### src/rtl/mux_4_scan_pkg.sv
// Shared types and constants for the 4:1 mux scan sequencer.
package mux_4_scan_pkg;

  localparam int unsigned CNT_W  = 4;
  localparam int unsigned SEL_W  = 2;
  localparam int unsigned WORD_W = 4;

  localparam logic [SEL_W-1:0] SEL_FIRST = 2'b00;
  localparam logic [SEL_W-1:0] SEL_LAST  = 2'b11;

  typedef enum logic [1:0] {
    ST_IDLE = 2'd0,
    ST_SCAN = 2'd1,
    ST_HOLD = 2'd2
  } state_e;

endpackage

### src/rtl/mux_4_scan_ctrl_settle_timer.sv
// Loadable down-counter; zero flags that the current sel window has elapsed.
module settle_timer
  import mux_4_scan_pkg::*;
(
  input  logic             clk,
  input  logic             rst_n,
  input  logic             load,
  input  logic             en,
  input  logic [CNT_W-1:0] load_val,
  output logic             zero
);

  logic [CNT_W-1:0] cnt_q, cnt_d;
  logic             zero_q, zero_d;

  always_comb begin
    cnt_d = cnt_q;
    if (load) begin
      cnt_d = load_val;
    end else if (en && (cnt_q != '0)) begin
      cnt_d = cnt_q - CNT_W'(1);
    end
    zero_d = (cnt_d == '0);
  end

  always_ff @(posedge clk or negedge rst_n) begin
    if (!rst_n) begin
      cnt_q  <= '0;
      zero_q <= 1'b1;
    end else begin
      cnt_q  <= cnt_d;
      zero_q <= zero_d;
    end
  end

  assign zero = zero_q;

endmodule

### src/rtl/mux_4_scan_ctrl.sv
// Steps the 4:1 mux select, samples its output per select and hands the word downstream.
module mux_4_scan_ctrl
  import mux_4_scan_pkg::*;
#(
  parameter int unsigned SETTLE = 1
) (
  input  logic              clk,
  input  logic              rst_n,
  input  logic              start,
  input  logic              continuous,
  input  logic              mux_out,
  output logic [SEL_W-1:0]  sel,
  output logic [WORD_W-1:0] data,
  output logic              valid,
  input  logic              ready,
  output logic              busy
);

  state_e              state_q, state_d;
  logic [SEL_W-1:0]    sel_q, sel_d;
  logic [WORD_W-1:0]   word_q, word_d;
  logic [WORD_W-1:0]   data_q, data_d;
  logic                valid_q, valid_d;
  logic                busy_q, busy_d;
  logic [WORD_W-1:0]   captured;
  logic                tmr_load, tmr_en, tmr_zero;

  settle_timer u_settle_timer (
    .clk      (clk),
    .rst_n    (rst_n),
    .load     (tmr_load),
    .en       (tmr_en),
    .load_val (CNT_W'(SETTLE - 1)),
    .zero     (tmr_zero)
  );

  always_comb begin
    state_d  = state_q;
    sel_d    = sel_q;
    word_d   = word_q;
    data_d   = data_q;
    valid_d  = valid_q;
    tmr_load = 1'b0;
    tmr_en   = 1'b0;
    captured = word_q;
    captured[sel_q] = mux_out;

    case (state_q)
      ST_IDLE: begin
        if (start || continuous) begin
          state_d  = ST_SCAN;
          sel_d    = SEL_FIRST;
          word_d   = '0;
          tmr_load = 1'b1;
        end
      end
      ST_SCAN: begin
        tmr_en = 1'b1;
        if (tmr_zero) begin
          word_d = captured;
          if (sel_q == SEL_LAST) begin
            data_d  = captured;
            valid_d = 1'b1;
            sel_d   = SEL_FIRST;
            state_d = ST_HOLD;
          end else begin
            sel_d    = sel_q + SEL_W'(1);
            tmr_load = 1'b1;
          end
        end
      end
      ST_HOLD: begin
        // Data stays frozen until the consumer takes it
        if (valid_q && ready) begin
          valid_d = 1'b0;
          if (continuous || start) begin
            state_d  = ST_SCAN;
            sel_d    = SEL_FIRST;
            word_d   = '0;
            tmr_load = 1'b1;
          end else begin
            state_d = ST_IDLE;
          end
        end
      end
      default: begin
        state_d = ST_IDLE;
      end
    endcase

    busy_d = (state_d != ST_IDLE);
  end

  always_ff @(posedge clk or negedge rst_n) begin
    if (!rst_n) begin
      state_q <= ST_IDLE;
      sel_q   <= SEL_FIRST;
      word_q  <= '0;
      data_q  <= '0;
      valid_q <= 1'b0;
      busy_q  <= 1'b0;
    end else begin
      state_q <= state_d;
      sel_q   <= sel_d;
      word_q  <= word_d;
      data_q  <= data_d;
      valid_q <= valid_d;
      busy_q  <= busy_d;
    end
  end

  assign sel   = sel_q;
  assign data  = data_q;
  assign valid = valid_q;
  assign busy  = busy_q;

endmodule

### config.mk
export PLATFORM = asap7
export DESIGN_NAME = mux_4_scan_ctrl
export DESIGN_NICKNAME = d
export VERILOG_FILES = /design/src/rtl/mux_4_scan_pkg.sv /design/src/rtl/mux_4_scan_ctrl_settle_timer.sv /design/src/rtl/mux_4_scan_ctrl.sv
export SDC_FILE = /design/constraint.sdc
export NUM_CORES = 1
export LEC_CHECK = 0
export BUFFER_PORTS_ARGS = -buffer_cell BUFx2_ASAP7_75t_R
export CORE_MARGIN = 1
export CORE_UTILIZATION = 57
export CORNER = TC
export DETAILED_ROUTE_END_ITERATION = 7
export MAX_ROUTING_LAYER = M5
export PLACE_DENSITY = 0.8
export SYNTH_ARGS = -nofsm -noshare
export SYNTH_HDL_FRONTEND = slang
export SYNTH_HIERARCHICAL = 1
export SYNTH_MINIMUM_KEEP_SIZE = 0
export SYNTH_SLANG_ARGS = --single-unit
### constraint.sdc
# times in ps, capacitances in fF
create_clock -name clk -period 390 [get_ports clk]
set_clock_uncertainty 15 [all_clocks]
set_input_delay 19.5 -clock clk [delete_from_list [all_inputs] [get_ports clk]]
set_output_delay 19.5 -clock clk [all_outputs]
set_load 2 [all_outputs]
# Yosys cells after proc, flatten, opt, wreduce, memory -nomap -nowiden
# Index checks and enable logic that the tools add are counted.
dict set report classes {
  n_addsub 2
  order_cmp 2
  n_eq_ne 6
  muxes 30
  reduce_logical 13
}
# cell n
set ops {}
lappend ops {{4-bit two-way mux} 5}
lappend ops {{2-bit two-way mux} 8}
lappend ops {{2-bit case mux with 3 select lines} 2}
lappend ops {{4-bit case mux with 3 select lines} 1}
lappend ops {{1-bit two-way mux} 10}
lappend ops {{3-bit AND reduction} 2}
lappend ops {{4-bit bitwise mux} 1}
lappend ops {{2-bit equality test, second input constant} 2}
lappend ops {{4-bit logical NOT} 1}
lappend ops {{2-bit != test, second input constant} 2}
lappend ops {{4-bit AND reduction} 1}
lappend ops {{2-bit nonzero test} 2}
lappend ops {{4-bit nonzero test} 1}
lappend ops {{4-bit by 1-bit subtractor with 4-bit output, second input constant} 1}
lappend ops {{1-bit logical AND} 3}
lappend ops {{2-bit by 3-bit less-than comparator with 1-bit output, second input constant} 1}
lappend ops {{1-bit case mux with 3 select lines} 1}
lappend ops {{3-bit nonzero test} 1}
lappend ops {{2-bit by 1-bit adder with 2-bit output, second input constant} 1}
lappend ops {{1-bit demux with 2-bit select} 1}
lappend ops {{2-bit by 1-bit equality test with 1-bit output, second input constant} 1}
lappend ops {{2-bit by 1-bit >= comparator with 1-bit output, second input constant} 1}
lappend ops {{2-bit logical NOT} 1}
lappend ops {{2-bit by 1-bit != test with 1-bit output, second input constant} 1}
lappend ops {{2 further kinds} 2}
dict set report totals {
  register_bits 19
  in_bits 6
  output_inout_bits 8
  elab_cells 61
}

# Logic depth before layout (Yosys ltp)
# Gate-level depths: netlist (run 1).
dict set report logic_depth {
  ltp_word 7
  depth_mapped 9
  ltp_nobuf 8
}

# Modules after synthesis
# Netlist (run 1), hierarchy kept.
# mod instances cells_per_inst area_each_um2 seq_area_each_um2
set by_module_without_submodules {}
lappend by_module_without_submodules {mux_4_scan_ctrl 1 76 10.396 4.928}
lappend by_module_without_submodules {settle_timer 1 33 4.418 1.895}

# Worst setup path after synthesis (run 1)
# OpenSTA, ideal clock, no wires.
dict set report synth_path {
  path_kind {reg2reg}
  from {reg valid_q (netlist: valid)}
  to {reg u_settle_timer.zero_q (netlist: u_settle_timer/zero)}
  setup_time_ps 21.7
  arrival_ps 254.4
  required_ps 353.3
  slack_ps 98.8
  path_stages_with_launch 10
  path_buffers 1
  synth_period_minus_slack_ps 291.2
  cell_sequence {DFFASRHQNx1 -> INVx1 -> AO21x1 -> AND2x2 -> AO21x1 -> BUFx6f -> INVx2 -> OA211x2 -> AO21x1 -> AND4x2}
}
dict set report synth_between {
  elab_chain_len 5
}
# element line
set synth_lines {}
lappend synth_lines {{start: declaration} mux_4_scan_ctrl.sv:23} ;# logic valid_q, valid_d;
lappend synth_lines {{start signal: assignment} mux_4_scan_ctrl.sv:107} ;# valid_q <= valid_d;
lappend synth_lines {{1-bit logical AND} mux_4_scan_ctrl.sv:74} ;# if (valid_q && ready) begin
lappend synth_lines {{1-bit two-way mux} mux_4_scan_ctrl.sv:74}
lappend synth_lines {{1-bit case mux with 3 select lines} mux_4_scan_ctrl.sv:48} ;# case (state_q)
lappend synth_lines {{net tmr_load} mux_4_scan_ctrl.sv:26} ;# logic tmr_load, tmr_en, tmr_zero;
lappend synth_lines {{4-bit two-way mux} mux_4_scan_ctrl_settle_timer.sv:18} ;# if (load) begin
lappend synth_lines {{4-bit logical NOT} mux_4_scan_ctrl_settle_timer.sv:23} ;# zero_d = (cnt_d == '0);
lappend synth_lines {{net u_settle_timer.zero_d} mux_4_scan_ctrl_settle_timer.sv:14} ;# logic zero_q, zero_d;
lappend synth_lines {{end signal: assignment} mux_4_scan_ctrl_settle_timer.sv:32} ;# zero_q <= zero_d;
lappend synth_lines {{end: declaration} mux_4_scan_ctrl_settle_timer.sv:14}
# The timed path passes the listed nets, and every way through them passes these cells.
# A chain may end at the register's enable or synchronous reset.

# Worst setup path after layout (run 1)
dict set report layout_path {
  from {reg state_q[0]}
  to {reg u_settle_timer.zero_q (netlist: u_settle_timer/zero)}
}
dict set report layout_between {
  word_cells_on_any_way 9
  classes_between {eq/ne (2); mux (4); reduce/logical (3)}
}
# element line
set layout_rtl {}
lappend layout_rtl {{start: declaration} mux_4_scan_ctrl.sv:19} ;# state_e state_q, state_d;
lappend layout_rtl {{start signal: assignment} mux_4_scan_ctrl.sv:103} ;# state_q <= state_d;
lappend layout_rtl {{2-bit equality test (tied with other cells)} mux_4_scan_ctrl.sv:48}
lappend layout_rtl {{1-bit case mux with 3 select lines *} mux_4_scan_ctrl.sv:48}
lappend layout_rtl {{net tmr_load} mux_4_scan_ctrl.sv:26}
lappend layout_rtl {{4-bit two-way mux *} mux_4_scan_ctrl_settle_timer.sv:18}
lappend layout_rtl {{4-bit logical NOT *} mux_4_scan_ctrl_settle_timer.sv:23}
lappend layout_rtl {{net u_settle_timer.zero_d} mux_4_scan_ctrl_settle_timer.sv:14}
# Mark *: on every way through the listed nets, which the timed path passes. The rest lies on a longest branch.

==> results of run 1 <==
stage by stage:
step / util [%] / hold slack [ps] / cells / total power, mW
6_report: 72.34 / 9.314 / 180 / 0.2886
3_3_place_gp: 69.53 / 17.45 / 172 / 0.2533
3_5_place_dp: 69.53 / 17.37 / 172 / 0.2560
2_1_floorplan: - / -22.17 / 128 / 0.2427
5_1_grt: 72.34 / 7.316 / 180 / 0.3000
4_1_cts: 72.34 / 9.634 / 180 / 0.2887
critical path, delay by kind of cell, from the launching register on:
| kind | cells | cell delay, ps |
|---|---|---|
| flip-flops | 1 | 78 |
| AO/OA/AOI/OAI | 1 | 48 |
| AND/OR/NAND/NOR | 4 | 134 |
| buffers and inverters | 1 | 28 |
registers in the layout, indices dropped and copies added, names as in the netlist:
register / cells
u_settle_timer/cnt_q: 4
busy: 1
valid: 1
word_q: 3
sel: 2
data: 4
state_q: 2
u_settle_timer/zero: 1
how the worst min path moves through the flow:
| stage | from | to | slack [ps] |
|---|---|---|---|
| 2_1_floorplan | rst_n | u_settle_timer/zero$_DFF_PN1_ | -22 |
| 3_3_place_gp | rst_n | valid$_DFFE_PN0P_ | 17 |
| 3_5_place_dp | rst_n | valid$_DFFE_PN0P_ | 17 |
| 4_1_cts | rst_n | state_q[1]$_DFF_PN0_ | 10 |
| 5_1_grt | rst_n | state_q[1]$_DFF_PN0_ | 7 |
| 6_report | rst_n | state_q[1]$_DFF_PN0_ | 9 |
where the power goes:
| part | switching (mW) | leakage [nW] | internal (mW) | total (mW) |
|---|---|---|---|---|
| Combinational | 0.0742 | 7.77 | 0.0700 | 0.144 |
| Clock | 0.0165 | 0.443 | 0.0165 | 0.0330 |
| Sequential | 0.0254 | 3.05 | 0.0859 | 0.111 |
| Total | 0.116 | 11.3 | 0.172 | 0.289 |
kinds of logic after synthesis:
kind of cell | share of synthesized area [%]
simple gates | 21.56
compound gates | 19.98
buf+inv | 11.52
flops | 46.06
other cells | 0.8858
timing repair:
item,4_1_cts,5_1_grt
endpoints found under the setup margin,0,0
hold buffers,4,0
hold endpoints to repair,20,0
synthesized netlist by cell type:
| cell | count | area share (%) |
|---|---|---|
| AND2x2 | 2 | 1.2 |
| AND2x4 | 1 | 0.98 |
| AND3x1 | 4 | 2.4 |
| AND3x4 | 1 | 1.4 |
| AND4x1 | 1 | 0.69 |
| AND4x2 | 1 | 0.79 |
| AO21x1 | 12 | 7.1 |
| AO21x2 | 1 | 0.69 |
| AOI211x1 | 1 | 1.2 |
| BUFx3 | 1 | 0.59 |
| BUFx6f | 4 | 3.9 |
| DFFASRHQNx1 | 18 | 46 |
| INVx1 | 21 | 6.2 |
| INVx2 | 2 | 0.79 |
| NAND2x1 | 10 | 5.9 |
| NAND2x2 | 1 | 0.98 |
| NOR2x1 | 1 | 0.59 |
| NOR2x2 | 1 | 0.98 |
| OA211x2 | 2 | 1.6 |
| OA21x2 | 6 | 4.1 |
| OAI21x1 | 3 | 2.4 |
| OAI22x1 | 3 | 3.0 |
| OR2x2 | 2 | 1.2 |
| OR3x1 | 4 | 2.4 |
| OR3x2 | 1 | 0.69 |
| OR4x1 | 1 | 0.69 |
| OR5x1 | 1 | 0.79 |
| TIEHIx1 | 2 | 0.59 |
| TIELOx1 | 1 | 0.30 |
layer usage:
layer	up-vias	share of wire [%]	track usage (%)
M1	396	-	-
M2	534	36	13.75
M3	64	51	13.43
M4	10	9.7	1.586
M5	0	2.1	2.474
M6	0	0	-
M7	-	0	-
area by class of cell:
type	instances	area share (%)
sequential	18	38.65
clock buffer	4	2.230
timing repair buffer	17	7.019
multi-input combinational	60	34.85
tap	36	5.945
tie	22	5.450
inverter	23	5.863
==> metrics, run 1 <==
outcome=finished, final reports clean; Hold Vio Cnt, Final=0; number of diodes=0; Clock Latency Late Sink=approximately 45 ps; post_cts resized=0; via count of the first global-routing pass=a little over 900; H-Tree Depth=1; M3 wire len=roughly 120 microns; unrepaired setup endpoints after global routing=false; vias per inst=about 5.6; Synthesis Warnings=33; DRT antenna net count=0; reg-to-reg slack, setup=a little under 70 ps; M2 Wirelength=85 microns; Nets=~150; Root Buffer=BUFx2; first-pass GRT wire length=~400 microns; Iter 0 DRT Violations=28; Critical R2R Capture=u_settle_timer/zero$_DFF_PN1_; WP data arrival=approximately 330 ps; GPL Wtd Cong=approximately 0.55; wire length after detailed routing=approximately 240 microns; CP max stage delay=around 78 ps; leak pwr=around 11 nW; sequential area share after synthesis=between 40% and 50%; Critical Path End Type=flip-flop; Synth cell types=29; maxcap violations=0; Worst R2R Path Depth=6; Starting Density=between 60% and 70%; Max Root-Sink Buffers=2; critical path's slowest cell=DFFASRHQNx1; Core Area=around 24 sq um; count of pins over their slew limit=0; worst hold-check path type=input port to async pin; Clock Pin Slew Worst Setup and Hold Paths=about 30 ps; WP data required=403 ps; Synth Register Bits=18; Slew headroom=between 70% and 80%; footprint of the multi-input gates=approximately 6 sq um; setup TNS=0 ps; HPWL Detailed=between 150 and 200 microns; most common cell after layout, fill and taps aside=INVx1; commonest non-fill, non-tap cells in the layout=INVx1 (21), BUFx2 (20), DFFASRHQNx1 (18), TIEHIx1 (18), AO21x1 (12); worst setup margin=around 70 ps; chip width=roughly 7.1 microns; crit-path cells=INVx1 -> AND3x1 -> AO21x1 -> OR5x1 -> AND3x4 -> AND4x2; worst setup path end=u_settle_timer/zero$_DFF_PN1_; Max Freq=roughly 3100 MHz; M4 WL post-DR=23 microns; share of cells above drive strength 1=between 20 and 30%; CTS Sinks=18; Area Growth Syn to Fin=19.20%; postcts setup bufs=0; Worst-Margin Slew=88.70 ps; via count=1004; P per Cell Area=between 15000 and 20000 nW/um^2; number of fill cells in the layout=130; Seq. cell area=6.823 sq um; Residual DRC=0; worst setup slack after placement=approximately 76 ps; Tcrit/Tclk final=between 80% and 90%; Final setup viols=0; minimum clock period=between 300 and 400 ps; FP Rows=18; DR WL/cell=approximately 1.3 microns; Syn Std Cell Area=14.81 sq um; DRT Pass-1 Iters=2; syn_area_per_cell=0.1359 sq um; critical-path maximum fanout=8; crit start category=flip-flop; gr usage total=under 10%; Crit. Startpoint=state_q[0]$_DFF_PN0_; CTS tree=done; worst IR drop on VDD=7.079 mV; Mapped Cells=roughly 110; RR Startpoint=state_q[0]$_DFF_PN0_; Die Span Y=a little over 7 microns; gr ovfl total=0; post-route cell area=between 15 and 20 sq um; Die ar.=between 50 and 60 sq um; # IOs=14; Num CTS Buffers=3; WS Path Type=flip-flop to flip-flop; Port Buffer Count=13; Placed Area=about 17 sq um; largest net degree at the start of global routing=19
Power figures use the tool's default switching activity.
==> run 2, diff against run 1 <==
==> constraint.sdc (replaced) <==
# times in ps, capacitances in fF
create_clock -name clk -period 335 [get_ports clk]
set_clock_uncertainty 15 [all_clocks]
set_input_delay 16.75 -clock clk [delete_from_list [all_inputs] [get_ports clk]]
set_output_delay 16.75 -clock clk [all_outputs]
set_load 2 [all_outputs]
==> run 2 against run 1 <==
Effect of this change: utilization is 0.72 points higher; via count is 3.0% higher; critical path depth increased by 1; combinational power rose by 24%; cell count grew 1.1%; register-to-register slack got worse by 51 ps; maximum frequency up 1.4%; worst hold slack worse by 2.9 ps; sequential cell count did not move; global-route usage down 0.27 points; die area is the same; critical path type unchanged.
==> metrics, run 2 (synthesis gave the netlist of run 1 again) <==
worst hold-check path type=input port to async pin; worst setup slack after placement=21.33 ps (-55.08 ps); via count=1034 (+3.0%); Port Buffer Count=13 (unchanged); Clock Latency Late Sink=45 ps (about the same); commonest non-fill, non-tap cells in the layout=INVx1 (21), BUFx2 (20), DFFASRHQNx1 (18), TIEHIx1 (18), AO21x1 (12); Core Area=24.41 sq um (unchanged); number of fill cells in the layout=137 (+5.4%); P per Cell Area=19090 nW/um^2 (+17%); Num CTS Buffers=3 (unchanged); sequential share of power=36.2% (-2.4 points); first-pass GRT wire length=405 microns (+0.75%); Nets=153 (+1.3%); wire length after detailed routing=229 microns (-3.4%); vias per inst=5.681 (+1.9%); outcome=finished, final reports clean; number of diodes=0 (unchanged); # IOs=14 (unchanged); total power=0.3404 mW (+18%); most common cell after layout, fill and taps aside=INVx1; gr ovfl total=0 (unchanged); chip width=7.097 microns (unchanged); hold-fix buffers at CTS=4 (unchanged); final hold slack=6.381 ps (-2.932 ps); post_cts resized=0 (unchanged); Die ar.=50.37 sq um (unchanged); Tcrit/Tclk final=94.38% (+12 points); FP Rows=18 (unchanged); via count of the first global-routing pass=963 (+3.1%); Switching Share=39.99% (-0.24 points); Clock Pin Slew Worst Setup and Hold Paths=31 ps (about the same); share of cells above drive strength 1=30.14% (+0.97 points); Seq. cell area=6.823 sq um (unchanged); Root Buffer=BUFx2; setup TNS=0 ps (unchanged); post-route cell area=17.83 sq um (+0.99%); largest net degree at the start of global routing=19 (unchanged); Final setup viols=0 (unchanged); WP data arrival=333 ps (about the same); Max Root-Sink Buffers=2 (unchanged); worst IR drop on VDD=7.804 mV (+10%); Clk pwr share=11.3% (about the same); Critical Path End Type=flip-flop; Hold Vio Cnt, Final=0 (unchanged); count of pins over their slew limit=0 (unchanged); maxcap violations=0 (unchanged); Die Span Y=7.097 microns (unchanged); Iter 0 DRT Violations=17 (-39%); Layout Utilization=73.06% (+0.72 points); CP max stage delay=77 ps (about the same); Max Freq=3163 MHz (+1.4%); leak pwr=11.50 nW (+2.2%); gr usage total=8.085% (-0.27 points); DRT Pass-1 Iters=2 (unchanged); Area Growth Syn to Fin=20.38%; critical-path maximum fanout=8 (unchanged); Placed Area=17.15 sq um (+1.0%); Residual DRC=0 (unchanged); minimum clock period=316.2 ps (-4.338 ps); Worst-Margin Slew=82.00 ps (-6.700 ps); footprint of the multi-input gates=6.153 sq um (unchanged); unrepaired setup endpoints after global routing=false; postcts setup bufs=0 (unchanged); Starting Density=60.69% (unchanged); Switch Pwr=0.1362 mW (+17%); Slew headroom=74.38% (+2.1 points); critical path's slowest cell=DFFASRHQNx1; Post-Layout Cell Count=182 (+1.1%); Inst Count DP=174 (+1.2%); crit start category=flip-flop; crit-path cells=INVx1 -> AND3x1 -> AO21x1 -> INVx2 -> OA211x2 -> AO21x1 -> INVx1; WP data required=352 ps (-52 ps); HPWL Detailed=182.2 microns (-0.92%); H-Tree Depth=1 (unchanged); DR WL/cell=1.258 microns (-4.4%); combinational power share=52.5% (+2.5 points); DRT antenna net count=0 (unchanged); CTS tree=done; CTS Sinks=18 (unchanged); internal power=0.2043 mW (+18%); GPL Wtd Cong=0.5521 (about the same); WS Path Type=flip-flop to flip-flop; worst setup margin=18.83 ps (-50.66 ps)
[run 2: changes by cell type in the layout (fill, tap and decap cells not counted)]
cell,before,now
BUFx3,0,2
[run 2: area by class of cell]
class                   instances  area share, %
clock buffers                   4          2.208
inverters                      23          5.805
flip-flops and latches         18          38.27
tie cells                      22          5.397
multi-input cells              60          34.51
well taps                      36          5.887
repair buffers                 19          7.931
[run 2: power groups by stage]
stage / Combinational (mW) / Sequential, mW / Clock, mW
floorplan: 0.162 / 0.120 / 0
global placement: 0.175 / 0.124 / 0
detailed placement: 0.177 / 0.125 / 0
CTS: 0.179 / 0.123 / 0.0386
global route: 0.188 / 0.125 / 0.0411
finish: 0.179 / 0.123 / 0.0385
[run 2: final timing paths]
| check | depth (start not counted) | start | slack [ps] | to |
|---|---|---|---|---|
| setup / recovery | 7 | state_q[0]$_DFF_PN0_ | 19 | u_settle_timer/cnt_q[0]$_DFF_PN0_ |
| hold reg to reg | 1 | word_q[2]$_DFFE_PN0P_ | 46 | word_q[2]$_DFFE_PN0P_ |
| hold / removal | 4 | rst_n | 6 | valid$_DFFE_PN0P_ |
| min in group clk | 4 | ready | 8 | valid$_DFFE_PN0P_ |
| setup reg to reg | 7 | state_q[0]$_DFF_PN0_ | 19 | u_settle_timer/cnt_q[0]$_DFF_PN0_ |
| max in group asynchronous | 4 | rst_n | 250 | u_settle_timer/zero$_DFF_PN1_ |
[run 2: critical path: cells and delay by family, from the launching register on]
kind / cells / cell delay (ps)
AOI/OAI and AO/OA: 3 / 115
buffers and inverters: 3 / 54
DFF: 1 / 77
and+or+nand+nor: 1 / 41
[run 2: per-layer routing]
metal / vias to the layer above / wire length (microns) / track usage [%]
M4: 8 / 16 / 1.503
M6: 0 / 0 / -
M7: - / 0 / -
M1: 400 / - / -
M5: 0 / 6 / 2.304
M3: 48 / 111 / 12.16
M2: 578 / 94 / 14.44
==> run 3, diff against run 2 <==
--- a/config.mk
+++ b/config.mk
@@ -10,6 +10,7 @@
 export CORE_UTILIZATION = 57
 export CORNER = TC
 export DETAILED_ROUTE_END_ITERATION = 7
+export GPL_TIMING_DRIVEN = 0
 export MAX_ROUTING_LAYER = M5
 export PLACE_DENSITY = 0.8
 export SYNTH_ARGS = -nofsm -noshare
==> constraint.sdc (replaced) <==
# times in ps, capacitances in fF
create_clock -name clk -period 340 [get_ports clk]
set_clock_uncertainty 15 [all_clocks]
set_input_delay 17 -clock clk [delete_from_list [all_inputs] [get_ports clk]]
set_output_delay 17 -clock clk [all_outputs]
set_load 2 [all_outputs]
==> run 3 against run 2 <==
Effect of this change: routed wire length up 5.2%; global-route usage is 0.46 points higher; critical path depth increased by 1; largest power group unchanged; sequential power is 3% lower; worst hold slack worse by 0.92 ps; register-to-register slack gained 8 ps; utilization up 2.0 points; power rose by 2.1%; sequential cell count unchanged.
==> metrics, run 3 (synthesis gave the netlist of run 1 again) <==
outcome=finished, final reports clean; Critical R2R Capture=u_settle_timer/cnt_q[0]$_DFF_PN0_; total power=0.3476 mW (+2.1%); unrepaired setup endpoints after global routing=false; post-route cell area=18.33 sq um (+2.8%); CTS Sinks=18 (unchanged); postcts setup bufs=0 (unchanged); Seq. cell area=6.823 sq um (unchanged); Hold Startpoint=ready; Slew headroom=74.22% (-0.16 points); Tcrit/Tclk final=92.23% (-2.1 points); gr usage total=8.548% (+0.46 points); CP max stage delay=78 ps (about the same); Clock Pin Slew Worst Setup and Hold Paths=32 ps (about the same); footprint of the multi-input gates=6.153 sq um (unchanged); share of cells above drive strength 1=31.54% (+1.4 points); CP bufs+invs=4 (+1); most common cell after layout, fill and taps aside=INVx1; worst IR drop on VDD=8.236 mV (+5.5%); critical path depth in cells=8 (+1); RR Startpoint=state_q[0]$_DFF_PN0_; Critical Path End Type=flip-flop; Area Growth Syn to Fin=23.72%; Hold Vio Cnt, Final=0 (unchanged); critical-path maximum fanout=8 (unchanged); minimum clock period=313.6 ps (-2.577 ps); Die Span Y=7.097 microns (unchanged); GPL Wtd Cong=0.5573 (+0.94%); Root Buffer=BUFx2; WP data required=354 ps (+3 ps); FP Rows=18 (unchanged); hold path cells=4; Max Root-Sink Buffers=2 (unchanged); Residual DRC=0 (unchanged); CTS tree=done; critical path's slowest cell=DFFASRHQNx1; Iter 0 DRT Violations=34 (+17); reg-to-reg slack, setup=26 ps (+8 ps); Max Freq=3189 MHz (+0.82%); DRT antenna net count=0 (unchanged); worst hold-check path type=input port to flip-flop; Core Area=24.41 sq um (unchanged); Top Layer Used=M5; Min-Delay Endpoint=valid$_DFFE_PN0P_; maxcap violations=0 (unchanged); vias per inst=5.454 (-4.0%); post_cts resized=0 (unchanged); Final setup viols=0 (unchanged); Num CTS Buffers=3 (unchanged); WS Path Type=flip-flop to flip-flop; crit start category=flip-flop; first-pass GRT wire length=410 microns (+1.2%); Nets=156 (+2.0%); M2 Wirelength=84 microns (-11%); number of fill cells in the layout=129 (-5.8%); gr ovfl total=0 (unchanged); Worst-Margin Slew=82.50 ps (+0.5050 ps); DRT Pass-1 Iters=2 (unchanged); largest net degree at the start of global routing=19 (unchanged); via count of the first global-routing pass=963 (unchanged); number of diodes=0 (unchanged); count of pins over their slew limit=0 (unchanged); Worst R2R Path Depth=8 (+1); P per Cell Area=18970 nW/um^2 (-0.67%); Largest delay share family, worst path=compound AO/OA/AOI/OAI gates; H-Tree Depth=1 (unchanged); M4 WL post-DR=22 microns (+38%); setup TNS=0 ps (unchanged); hold-fix buffers at CTS=4 (unchanged); wire length after detailed routing=241 microns (+5.2%); leak pwr=12.50 nW (+8.7%); Layout Utilization=75.09% (+2.0 points); final hold slack=5.466 ps (-0.9152 ps); Port Buffer Count=13 (unchanged); DR WL/cell=1.303 microns (+3.5%); chip width=7.097 microns (unchanged); crit-path cells=INVx1 -> AND3x1 -> AO21x1 -> BUFx6f -> INVx2 -> OA211x2 -> AO21x1 -> INVx1; commonest non-fill, non-tap cells in the layout=INVx1 (21), BUFx2 (20), DFFASRHQNx1 (18), TIEHIx1 (18), AO21x1 (12); Starting Density=60.69% (unchanged); HPWL Detailed=185.6 microns (+1.9%); Die ar.=50.37 sq um (unchanged); # IOs=14 (unchanged); via count=1009 (-2.4%); Placed Area=17.64 sq um (+2.9%); M3 wire len=125 microns (+13%); Clock Latency Late Sink=46 ps (about the same); WP data arrival=328 ps (-5 ps)
-- run 3: cell count changes in the layout (fill, tap and decap cells not counted), sizes merged --
cell	delta
BUF	+3
-- run 3: through the flow --
| stage | cells | worst slack [ps] |
|---|---|---|
| floorplan | 128 | 48.82 |
| global placement | 177 | 34.13 |
| detailed placement | 177 | 30.72 |
| CTS | 185 | 28.90 |
| global route | 185 | 20.60 |
| finish | 185 | 26.41 |
-- run 3: power by group --
group / leakage [nW] / internal [mW] / switching, mW / total (mW)
combinational: 9.01 / 0.0938 / 0.0962 / 0.190
clock: 0.443 / 0.0189 / 0.0195 / 0.0384
sequential: 3.05 / 0.0985 / 0.0207 / 0.119
total: 12.5 / 0.211 / 0.136 / 0.348
-- run 3: layer usage --
layer	track usage (%)	vias to the layer above
M1	-	406
M2	13.70	541
M3	13.36	52
M4	2.254	10
M5	2.816	0
M6	-	0
M7	-	-
-- run 3: layout make-up --
type / count / share of cell area (%)
Buffer: 5 / 3.659
Timing Repair Buffer: 17 / 6.762
Tie cell: 22 / 5.251
Multi-Input combinational cell: 60 / 33.57
Tap cell: 36 / 5.728
Sequential cell: 18 / 37.23
Inverter: 23 / 5.648
Clock buffer: 4 / 2.148
-- run 3: how the worst max path moves through the flow --
stage          slack (ps)                           endpoint                 start
6_report               26  u_settle_timer/cnt_q[0]$_DFF_PN0_  state_q[0]$_DFF_PN0_
3_5_place_dp           31      u_settle_timer/zero$_DFF_PN1_  state_q[0]$_DFF_PN0_
4_1_cts                29  u_settle_timer/cnt_q[0]$_DFF_PN0_  state_q[0]$_DFF_PN0_
2_1_floorplan          49      u_settle_timer/zero$_DFF_PN1_     valid$_DFFE_PN0P_
3_3_place_gp           34      u_settle_timer/zero$_DFF_PN1_  state_q[0]$_DFF_PN0_
5_1_grt                21  u_settle_timer/cnt_q[0]$_DFF_PN0_  state_q[0]$_DFF_PN0_
-- run 3: worst reg2reg max path, stage delays in order, from the launching register on --
cell and delay (ps):
DFFASRHQNx1 78, INVx1 29, AND3x1 43, AO21x1 28, BUFx6f 21, INVx2 9, OA211x2 36, AO21x1 27
INVx1 11
